==> src/rtl/wb_arbiter.sv <==
// rtl/wb_arbiter.sv - register-file writeback arbiter between the main pipeline and a mul/div unit
//
// Ports:
//   CLK           in   1   rising-edge clock
//   RESET         in   1   asynchronous active-low reset
//   PIPE_VALID    in   1   pipeline writeback result valid
//   PIPE_RD       in   5   pipeline destination register
//   PIPE_DATA     in  32   pipeline result
//   MD_VALID      in   1   mul/div result valid
//   MD_RD         in   5   mul/div destination register
//   MD_DATA       in  32   mul/div result
//   MD_READY      out  1   arbiter can accept a mul/div result
//   WRITE_ENABLE  out  1   register-file write enable (registered)
//   WRITE_ADDRESS out  5   register-file write address (registered)
//   WRITE_DATA    out 32   register-file write data (registered)
//   PENDING_MASK  out 32   one bit per rd currently held in the FIFO
//   STARVE        out  1   FIFO head has been blocked for STARVE_LIMIT cycles
//
// The pipeline has no backpressure and always wins the write port. Mul/div
// results are parked in a 2-entry FIFO and drained on cycles the pipeline
// leaves free.

module wb_arbiter #(
  parameter int STARVE_LIMIT = 4
) (
  input  logic        CLK,
  input  logic        RESET,
  input  logic        PIPE_VALID,
  input  logic [4:0]  PIPE_RD,
  input  logic [31:0] PIPE_DATA,
  input  logic        MD_VALID,
  input  logic [4:0]  MD_RD,
  input  logic [31:0] MD_DATA,
  output logic        MD_READY,
  output logic        WRITE_ENABLE,
  output logic [4:0]  WRITE_ADDRESS,
  output logic [31:0] WRITE_DATA,
  output logic [31:0] PENDING_MASK,
  output logic        STARVE
);

  localparam int WW = (STARVE_LIMIT < 1) ? 1 : $clog2(STARVE_LIMIT + 1);
  localparam logic [WW-1:0] LIMIT_W = WW'(STARVE_LIMIT);

  // FIFO storage and control
  logic [4:0]    rd_mem_q   [2];
  logic [31:0]   data_mem_q [2];
  logic [4:0]    rd_mem_d   [2];
  logic [31:0]   data_mem_d [2];
  logic          wr_ptr_q, wr_ptr_d;
  logic          rd_ptr_q, rd_ptr_d;
  logic [1:0]    count_q,  count_d;
  logic [WW-1:0] wait_q,   wait_d;

  // Write port registers
  logic          we_q,   we_d;
  logic [4:0]    addr_q, addr_d;
  logic [31:0]   wdata_q, wdata_d;

  logic pipe_live;
  logic md_accept;
  logic push;
  logic pop;
  logic fifo_empty;
  logic rd_ptr_other;

  assign fifo_empty   = (count_q == 2'd0);
  assign pipe_live    = PIPE_VALID && (PIPE_RD != 5'd0);
  assign MD_READY     = (count_q < 2'd2) && RESET;
  assign md_accept    = MD_VALID && MD_READY;
  // rd 0 results are handshaken so the mul/div unit retires them, but never stored
  assign push         = md_accept && (MD_RD != 5'd0);
  // Pop decision uses the pre-edge count, so a fresh push is never bypassed
  assign pop          = !pipe_live && !fifo_empty;
  assign rd_ptr_other = ~rd_ptr_q;

  always_comb begin
    we_d    = 1'b0;
    addr_d  = addr_q;
    wdata_d = wdata_q;
    if (pipe_live) begin
      we_d    = 1'b1;
      addr_d  = PIPE_RD;
      wdata_d = PIPE_DATA;
    end else if (!fifo_empty) begin
      we_d    = 1'b1;
      addr_d  = rd_mem_q[rd_ptr_q];
      wdata_d = data_mem_q[rd_ptr_q];
    end
  end

  always_comb begin
    rd_mem_d   = rd_mem_q;
    data_mem_d = data_mem_q;
    wr_ptr_d   = wr_ptr_q;
    rd_ptr_d   = rd_ptr_q;
    count_d    = count_q;

    if (push) begin
      rd_mem_d[wr_ptr_q]   = MD_RD;
      data_mem_d[wr_ptr_q] = MD_DATA;
      wr_ptr_d             = ~wr_ptr_q;
    end
    if (pop) begin
      rd_ptr_d = ~rd_ptr_q;
    end

    case ({push, pop})
      2'b10:   count_d = count_q + 2'd1;
      2'b01:   count_d = count_q - 2'd1;
      default: count_d = count_q;
    endcase
  end

  // Wait counter: counts edges where the head is held off by the pipeline
  always_comb begin
    wait_d = wait_q;
    if (pop || fifo_empty) begin
      wait_d = '0;
    end else if (pipe_live && (wait_q != LIMIT_W)) begin
      wait_d = wait_q + 1'b1;
    end
  end

  always_ff @(posedge CLK or negedge RESET) begin
    if (!RESET) begin
      rd_mem_q[0]   <= '0;
      rd_mem_q[1]   <= '0;
      data_mem_q[0] <= '0;
      data_mem_q[1] <= '0;
      wr_ptr_q      <= 1'b0;
      rd_ptr_q      <= 1'b0;
      count_q       <= 2'd0;
      wait_q        <= '0;
      we_q          <= 1'b0;
      addr_q        <= '0;
      wdata_q       <= '0;
    end else begin
      rd_mem_q      <= rd_mem_d;
      data_mem_q    <= data_mem_d;
      wr_ptr_q      <= wr_ptr_d;
      rd_ptr_q      <= rd_ptr_d;
      count_q       <= count_d;
      wait_q        <= wait_d;
      we_q          <= we_d;
      addr_q        <= addr_d;
      wdata_q       <= wdata_d;
    end
  end

  // Mask is built from registered FIFO state only; duplicate rds simply OR
  // together, so the bit stays up until the last matching entry drains.
  always_comb begin
    PENDING_MASK = '0;
    if (count_q != 2'd0) begin
      PENDING_MASK[rd_mem_q[rd_ptr_q]] = 1'b1;
    end
    if (count_q == 2'd2) begin
      PENDING_MASK[rd_mem_q[rd_ptr_other]] = 1'b1;
    end
    PENDING_MASK[0] = 1'b0;
  end

  assign STARVE        = (wait_q == LIMIT_W);
  assign WRITE_ENABLE  = we_q;
  assign WRITE_ADDRESS = addr_q;
  assign WRITE_DATA    = wdata_q;

endmodule

==> config.mk <==
export PLATFORM = asap7
export DESIGN_NAME = wb_arbiter
export DESIGN_NICKNAME = d
export VERILOG_FILES = /design/src/rtl/wb_arbiter.sv
export SDC_FILE = /design/constraint.sdc
export NUM_CORES = 1
export LEC_CHECK = 0
export BUFFER_PORTS_ARGS = -buffer_cell BUFx4_ASAP7_75t_R
export CAP_MARGIN = 10
export CORE_UTILIZATION = 35
export CORNER = TC
export CTS_CLUSTER_SIZE = 40
export DETAILED_ROUTE_END_ITERATION = 8
export GPL_TIMING_DRIVEN = 0
export PLACE_DENSITY_LB_ADDON = 0.3
export SLEW_MARGIN = 15
export SYNTH_ARGS = -nofsm -noshare
export SYNTH_HDL_FRONTEND = slang
export SYNTH_SLANG_ARGS = --single-unit
export TNS_END_PERCENT = 30
==> constraint.sdc <==
# times in ps, capacitances in fF
create_clock -name CLK -period 255 [get_ports CLK]
set_input_delay 12.75 -clock CLK [delete_from_list [all_inputs] [get_ports CLK]]
set_output_delay 12.75 -clock CLK [all_outputs]
set_load 1 [all_outputs]
==> impl_metrics.tcl, run 1 <==
set metrics [dict create \
    grt_max_degree 51 \
    end_kind "primary output" \
    syn2layout_area_growth_pct 54.25 \
    outcome "finished, violations left" \
    slowest_stage "DFFASRHQNx1" \
    path_depth 7 \
    violations "setup timing" \
    crit_family "buffers and inverters" \
    cts.path.max_buffers 2 \
    numCtsBuffers 17 \
    syn_area_per_cell_sq_um 0.1418 \
    cp_num_buf_inv 3 \
    fin_ws_ps -87.54 \
    ys.warnings.count 1 \
    coreArea_sq_um 272.2 \
    cp.required_ps 242 \
    groute.layer.m3.usage 0.1777 \
    max_clock_freq_mhz 2919 \
    ys_seq_elements 119 \
    crit_fanout 7 \
    p_per_area_nw_per_um2 22110 \
    fin_nets 1289 \
    drtAntennaViolNets 0 \
    tightest_slew_ps 108.7 \
    gr-total-overflow 0 \
    clk_pin_slew_ps 14 \
    final_cell_area_sq_um 148.6 \
    vdd_drop_max_mv 7.543 \
    grt_usage 0.08795 \
    wire_per_inst_um 1.832 \
    initial_core_util 0.3539 \
    hpwl_um 1665 \
    ios 150 \
    hold_violations 0 \
    dr.first_iter.drc_count 135 \
    drv_cap 0 \
    yosys.area.top_type_share 0.4684 \
    fillers 1424 \
    critPathArrivalTime_ps 330 \
    fin_crit_ps 342.5 \
    clock-root-buffer "BUFx4" \
    synth_cell_types 29 \
    crit_top_cell "BUFx6f" \
    synth_largest_area_cell "DFFASRHQNx1" \
    grt_pass1_wl_um 3874 \
    p_leak_nw 121.1 \
    cp-start-kind "register" \
    m2_usage 0.2039 \
    netlist_area_sq_um 96.32 \
    die-area_sq_um 345.5 \
    vias 8264 \
    fin_worst_skew_ps 5.903 \
    via_per_inst 6.144 \
    maxSlewViolCount 0 \
    busiest_layer "M2" \
    dpl_cell_area_sq_um 120.9 \
    drc 0 \
    synth_cells 679 \
    crit_type "register to primary output" \
    grt_util_m4 0.02489 \
    multi_input_area_sq_um 44.85 \
    h-tree-depth 4 \
    worstSkewPairLatency_ps 84 \
    cts_tree "done" \
    reg2reg_depth 7 \
    rsz0062_at_grt "yes" \
    die_w_um 18.59 \
    drt_pass1_iterations 4 \
    insertedDiodeCount 0 \
    port_buffers 147 \
    ys_seq_area_frac 0.4684 \
    clkSinkCount 119 \
    place.gp.congestion 0.5347 \
    slew_headroom 0.6603 \
    drive_gt1_frac 0.5110 \
    cp_cell_sequence "BUFx6f -> BUFx6f -> AND2x4 -> AO21x1 -> AND3x4 -> AO22x1 -> BUFx4" \
    synth.area.top_cells "DFFASRHQNx1 47%, NOR2x1 10%, AO21x1 6.2%, AO22x1 4.4%, OA21x2 3.9%" \
    seq_area_sq_um 45.11 \
    grt_pass1_vias 7922 \
    hold_path_class "input port to async pin" \
    cpPeakStageDelay_ps 66 \
    whs_ps 6.486 \
    setup_viol 63 \
    die_h_um 18.59 \
    finalCritPeriodShare 1.343 \
    wl_um 2464 \
    row_count 61 \
]
-- flip-flops by register name, indices dropped and copies added (netlist names) --
name and flops:
rd_mem_q 10, wait_q 3, WRITE_ADDRESS 5, data_mem_q 64
count_q 2, WRITE_DATA 32, WRITE_ENABLE 1, rd_ptr_q 1
wr_ptr_q 1
-- layout make-up --
| cell class | count | share of cell area |
|---|---|---|
| Buffer | 45 | 0.04151 |
| Clock buffer | 27 | 0.03356 |
| Clock inverter | 4 | 0.002159 |
| Inverter | 74 | 0.02188 |
| Multi-Input combinational cell | 439 | 0.3019 |
| Sequential cell | 119 | 0.3036 |
| Tap cell | 122 | 0.02395 |
| Tie cell | 120 | 0.03533 |
| Timing Repair Buffer | 395 | 0.2361 |
-- Yosys cell counts --
cell and count:
AND2x2 14, AND2x4 1, AND3x1 28, AND3x2 2, AND4x1 2, AO21x1 68, AO21x2 19, AO221x1 4
AO22x1 32, AOI21x1 10, BUFx12f 8, BUFx2 21, BUFx3 10, BUFx4f 2, BUFx6f 4, DFFASRHQNx1 119
INVx1 74, NAND2x1 36, NAND2x2 1, NOR2x1 112, OA211x2 32, OA21x2 37, OAI21x1 1, OR3x1 35
OR5x1 2, TIEHIx1 1, TIELOx1 1, XNOR2x2 2, XOR2x2 1
-- worst paths after layout --
path                                    to      startpoint  slack, ps
min in group CLK            data_mem_q[46]     MD_DATA[14]         10
hold reg to reg             data_mem_q[22]  data_mem_q[22]         76
hold / removal              data_mem_q[39]           RESET          6
setup / recovery           PENDING_MASK[8]        rd_ptr_q        -88
setup reg to reg             WRITE_DATA[5]        rd_ptr_q        -20
max in group asynchronous    WRITE_DATA[2]           RESET        192
-- cells in the final DEF, fill, tap and decap left out, types with 4 or more instances in the layout --
cell	instances
AO21x1	64
AO21x2	23
TIEHIx1	119
NOR2x1	112
AO221x1	4
OR3x1	35
BUFx6f	33
BUFx12f	9
OA21x2	37
AND2x2	5
AND3x2	11
AND3x4	11
AO22x1	12
INVx1	73
BUFx4f	15
BUFx4	121
DFFASRHQNx1	119
BUFx2	252
AOI21x1	10
BUFx3	12
AO22x2	20
AND3x1	8
BUFx10	22
AND2x4	10
OA211x2	32
NAND2x1	36
-- metal layers --
layer / wire length, um / up-vias
M7: 0 / -
M6: 0 / 0
M5: 81 / 0
M4: 210 / 101
M3: 1210 / 490
M2: 961 / 4453
M1: - / 3220
-- worst reg2reg max path, stage delays in order, from the launching register on --
cell and delay (ps):
DFFASRHQNx1 66, BUFx3 30, BUFx6f 19, BUFx3 29, BUFx2 39, OA211x2 36, OR3x1 30, OA21x2 17
-- through the flow --
stage	instances	util	setup TNS [ps]	power [mW]	worst slack, ps
4_1_cts	1332	0.5410	-2826	3.264	-87.97
2_1_floorplan	797	-	0	2.095	18.76
6_report	1345	0.5459	-2943	3.285	-87.54
3_5_place_dp	1068	0.4443	-828.6	2.401	-32.57
5_1_grt	1345	0.5459	-3583	3.405	-98.27
3_3_place_gp	1066	0.4411	-7510	2.387	-95.53
-- cell families after synthesis --
family,synth area share
and+or+nand+nor,0.2140
AOI/OAI and AO/OA,0.2228
DFF,0.4684
buffers and inverters,0.08886
xor gates and xnor gates,0.004995
other,0.0009083
-- power breakdown --
group / switching [mW] / internal [mW] / leakage [nW]
logic: 0.694 / 0.914 / 92.6
registers: 0.198 / 0.850 / 20.8
clock network: 0.228 / 0.402 / 7.67
-- timing repair --
| item | in CTS | in global routing |
|---|---|---|
| cloned | 0 | 1 |
| hold buffers | 223 | 10 |
| endpoints found under the setup margin | 105 | 109 |
| setup buffers | 10 | 2 |
| resized for setup | 129 | 11 |
| pin swaps | 37 | 11 |
| hold endpoints to repair | 232 | 10 |
(Power assumes the default switching activity.)
==> inputs of run 2 (changes only) <==
- CORE_MARGIN: unset -> 0.5
- CORE_UTILIZATION: 35 -> 55
- GPL_ROUTABILITY_DRIVEN: unset -> 0
==> impl_metrics.tcl, run 2 (same netlist as run 1, synthesis figures left out) <==
set metrics [dict create \
    largest_reg_flops 64 \
    max_clock_freq_mhz 2918 \
    cp.required_ps 242 \
    setup_viol 123 \
    clkSinkCount 119 \
    reg2reg_to "data_mem_q[39]" \
    ios 150 \
    cp_cell_sequence "BUFx6f -> BUFx12f -> AND2x4 -> AOI21x1 -> AND3x1 -> AO22x1 -> BUFx4f" \
    worstSkewPairLatency_ps 83 \
    tns_ps -4150 \
    top_register "data_mem_q" \
    numCtsBuffers 17 \
    cpPeakStageDelay_ps 60 \
    critPathArrivalTime_ps 330 \
    p_leak_nw 127.0 \
    syn2layout_area_growth_pct 55.84 \
    fin_worst_skew_ps 5.075 \
    clock-root-buffer "BUFx4" \
    via_per_inst 6.868 \
    die_h_um 14.23 \
    insertedDiodeCount 0 \
    hpwl_um 1490 \
    crit_type "register to primary output" \
    gr-total-overflow 0 \
    fin_ws_ps -87.71 \
    p_per_area_nw_per_um2 22540 \
    dr.first_iter.drc_count 163 \
    cp_num_buf_inv 3 \
    wl_um 2779 \
    h-tree-depth 4 \
    whs_ps 3.912 \
    drc 0 \
    clk_pin_slew_ps 14 \
    grt_pass1_wl_um 4041 \
    grt_max_degree 52 \
    die-area_sq_um 202.6 \
    hold_violations 0 \
    initial_core_util 0.5640 \
    drt_pass1_iterations 4 \
    coreArea_sq_um 170.8 \
    vias 9107 \
    hold_path_class "input port to async pin" \
    slew_headroom 0.4533 \
    rsz0062_at_grt "yes" \
    outcome "finished, violations left" \
    layout.cells.most_common_list "242 x BUFx2, 119 x DFFASRHQNx1, 119 x TIEHIx1, 115 x BUFx4, 107 x NOR2x1" \
    drtAntennaViolNets 0 \
    vdd_drop_max_mv 8.310 \
    violations "setup timing" \
    cts.path.max_buffers 2 \
    finalCritPeriodShare 1.344 \
    layout_commonest_cell "BUFx2" \
    fin_crit_ps 342.7 \
    grt_usage 0.1606 \
    cp-start-kind "register" \
    drive_gt1_frac 0.5203 \
    tightest_slew_ps 175.0 \
    reg2reg_depth 9 \
    wire_per_inst_um 2.096 \
    row_count 48 \
    reg2reg_from "count_q[1]" \
    crit_family "buffers and inverters" \
    die_w_um 14.23 \
    fin_nets 1297 \
    critPathLaunch "rd_ptr_q" \
    maxSlewViolCount 0 \
    slowest_stage "DFFASRHQNx1" \
    port_buffers 147 \
    end_kind "primary output" \
    drv_cap 0 \
    grt_pass1_vias 8198 \
    cts_tree "done" \
    crit_fanout 5 \
    r2r_slack_ps -31 \
]
[run 2: cell count changes in the layout (fill, tap and decap cells not counted), moves of 4 or more]
cell     before  now
BUFx6f       33   46
BUFx3        12   16
BUFx4       121  115
NOR2x1      112  107
BUFx12f       9   13
NOR2x2        0    5
BUFx2       252  242
[run 2: metal layers]
metal	wire length, um	global-route usage
M7	0	0
M6	0	0
M5	78	0.03346
M4	355	0.02998
M3	1508	0.3510
M2	836	0.3667
[run 2: cell type report]
class / count / area (sq um)
Clock inverter: 4 / 0.3353
Fill cell: 571 / 20.66
Tie cell: 120 / 5.249
Inverter: 74 / 3.266
Buffer: 45 / 6.576
Sequential cell: 119 / 45.11
Tap cell: 96 / 2.799
Clock buffer: 26 / 4.913
Timing Repair Buffer: 403 / 36.93
Multi-Input combinational cell: 439 / 44.92
[run 2: how the worst max path moves through the flow]
| stage | end | cells after the start |
|---|---|---|
| floorplan | data_mem_q[37] | 5 |
| global placement | data_mem_q[31] | 6 |
| detailed placement | data_mem_q[13] | 8 |
| CTS | PENDING_MASK[9] | 6 |
| global route | PENDING_MASK[4] | 7 |
| finish | PENDING_MASK[4] | 7 |
[run 2: worst min-delay path, stage by stage]
cell,delay (ps)
BUFx2,14
BUFx4f,15
BUFx2,20
BUFx24,24
BUFx24,26
[run 2: per-stage QoR]
| step | utilization | worst slack (ps) | instance area, sq um | total power, mW | instances |
|---|---|---|---|---|---|
| final | 0.8790 | -87.71 | 150.1 | 3.383 | 1326 |
| after global routing | 0.8790 | -95.42 | 150.1 | 3.460 | 1326 |
| after CTS | 0.8527 | -88.20 | 145.6 | 3.174 | 1308 |
| after detailed placement | 0.7036 | -87.62 | 120.2 | 2.392 | 1042 |
| after global placement | 0.6985 | -105.2 | 119.3 | 2.372 | 1040 |
| after floorplan | - | 18.76 | 101.5 | 2.095 | 797 |
[run 2: timing repair]
action | in CTS | in global routing
resized for setup | 75 | 117
setup buffers | 10 | 6
cloned | 7 | 2
endpoints found under the setup margin | 127 | 139
hold endpoints to repair | 182 | 10
pin swaps | 7 | 40
hold buffers | 219 | 10
[run 2: report_power, final]
part | switching, mW | leakage [nW] | internal (mW)
combinational | 0.749 | 98.5 | 0.943
sequential | 0.210 | 20.8 | 0.850
clock | 0.231 | 7.63 | 0.399
==> inputs of run 3 (changes only) <==
- BUFFER_PORTS_ARGS: -buffer_cell BUFx4_ASAP7_75t_R -> -buffer_cell BUFx2_ASAP7_75t_R
- PLACE_DENSITY: unset -> 0.81
- PLACE_DENSITY_LB_ADDON: 0.3 -> unset
==> impl_metrics.tcl, run 3 (same netlist as run 1, synthesis figures left out) <==
set metrics [dict create \
    outcome "finished, violations left" \
    violations "setup timing" \
    wl_um 2527 \
    clk_pin_slew_ps 15 \
    grt_pass1_wl_um 3858 \
    largest_reg_flops 64 \
    vias 8752 \
    dpl_cell_area_sq_um 115.9 \
    final_cell_area_sq_um 143.1 \
    slew_headroom 0.4768 \
    rsz0062_at_grt "yes" \
    worstSkewPairLatency_ps 82 \
    syn2layout_area_growth_pct 48.56 \
    gr-total-overflow 0 \
    layout.cells.most_common_list "374 x BUFx2, 119 x DFFASRHQNx1, 119 x TIEHIx1, 112 x NOR2x1, 73 x INVx1" \
    initial_core_util 0.5640 \
    route.m3.wl_um 1324 \
    finalCritPeriodShare 1.332 \
    grt_usage 0.1533 \
    hold_violations 0 \
    tightest_slew_ps 167.4 \
    fin_ws_ps -84.56 \
    critPathArrivalTime_ps 327 \
    groute.layer.m3.usage 0.3367 \
    grt_util_m4 0.03698 \
    via_per_inst 6.610 \
    crit_fanout 10 \
    hpwl_um 1484 \
    die-area_sq_um 202.6 \
    fin_worst_skew_ps 4.340 \
    drt_pass1_iterations 4 \
    p_leak_nw 110.4 \
    p_per_area_nw_per_um2 22590 \
    drv_cap 0 \
    dr_wl_m4_um 340 \
    cp-start-kind "register" \
    layout_commonest_cell "BUFx2" \
    r2r_slack_ps -14 \
    max_clock_freq_mhz 2945 \
    setup_viol 62 \
    port_buffers 147 \
    seq_area_sq_um 45.11 \
    insertedDiodeCount 0 \
    whs_ps 4.610 \
    top_register "data_mem_q" \
    row_count 48 \
    ios 150 \
    fin_nets 1293 \
    h-tree-depth 4 \
    drtAntennaViolNets 0 \
    m2_usage 0.3379 \
    numCtsBuffers 17 \
    end_kind "primary output" \
    cts.path.max_buffers 2 \
    dr.first_iter.drc_count 272 \
    clock-root-buffer "BUFx4" \
    drc 0 \
    grt_max_degree 52 \
    busiest_layer "M2" \
    multi_input_area_sq_um 44.51 \
    cp.required_ps 242 \
    die_w_um 14.23 \
    post-place-ws_ps -86.89 \
    die_h_um 14.23 \
    clkSinkCount 119 \
    fin_crit_ps 339.6 \
    crit_type "register to primary output" \
    hold_path_class "input port to register" \
    fillers 660 \
    grt_pass1_vias 8110 \
    wire_per_inst_um 1.909 \
    tns_ps -2870 \
    cts_tree "done" \
    vdd_drop_max_mv 8.287 \
    wl_m2_um 793 \
    maxSlewViolCount 0 \
    drive_gt1_frac 0.5057 \
    coreArea_sq_um 170.8 \
]
## run 3: cell types whose count changed in the layout (fill, tap and decap cells not counted), sizes merged
cell / before / now
BUF: 474 / 471
INV: 78 / 79
## run 3: report_power, final
part | internal, mW | total, mW | switching (mW)
sequential | 0.850 | 1.05 | 0.205
clock | 0.393 | 0.620 | 0.227
combinational | 0.851 | 1.56 | 0.707
total | 2.09 | 3.23 | 1.14
## run 3: repair_timing
action                                 4_1_cts  5_1_grt
endpoints found under the hold margin      184       18
hold buffers                               218       18
gates resized for setup                     94       28
setup buffers                               11        0
gates cloned                                 1        2
setup endpoints to repair                  121      127
pin swaps                                   25        9
## run 3: final timing paths
| kind | from | cells after the start | end |
|---|---|---|---|
| max reg2reg | rd_ptr_q | 7 | WRITE_DATA[8] |
| min in group asynchronous | RESET | 4 | WRITE_DATA[17] |
| max | rd_ptr_q | 7 | PENDING_MASK[13] |
| min | PIPE_DATA[26] | 5 | WRITE_DATA[26] |
| max in group asynchronous | RESET | 5 | rd_mem_q[4] |
| min reg2reg | data_mem_q[10] | 2 | data_mem_q[10] |
## run 3: metal layers
layer,part of all wire,vias up
M5,0.027,0
M1,-,3229
M7,0,-
M6,0,0
M2,0.31,4622
M3,0.52,795
M4,0.13,106
## run 3: worst max-delay path: stages (launching register included)
cell,delay [ps]
DFFASRHQNx1,67
BUFx3,30
INVx2,15
BUFx6f,23
AO21x1,26
AND3x4,36
AO22x1,28
BUFx2,20
## run 3: area by class of cell
| type | instances | share of cell area |
|---|---|---|
| Timing Repair Buffer | 399 | 0.2138 |
| Inverter | 74 | 0.02272 |
| Buffer | 45 | 0.04402 |
| Clock buffer | 27 | 0.03424 |
| Clock inverter | 5 | 0.002649 |
| Tie cell | 120 | 0.03668 |
| Tap cell | 96 | 0.01956 |
| Sequential cell | 119 | 0.3153 |
| Multi-Input combinational cell | 439 | 0.3111 |
## run 3: through the flow
step | util | power [mW] | cells
CTS | 0.8258 | 3.163 | 1304
finish | 0.8379 | 3.232 | 1324
global placement | 0.6734 | 2.320 | 1040
detailed placement | 0.6787 | 2.337 | 1042
floorplan | - | 2.095 | 797
global route | 0.8379 | 3.328 | 1324
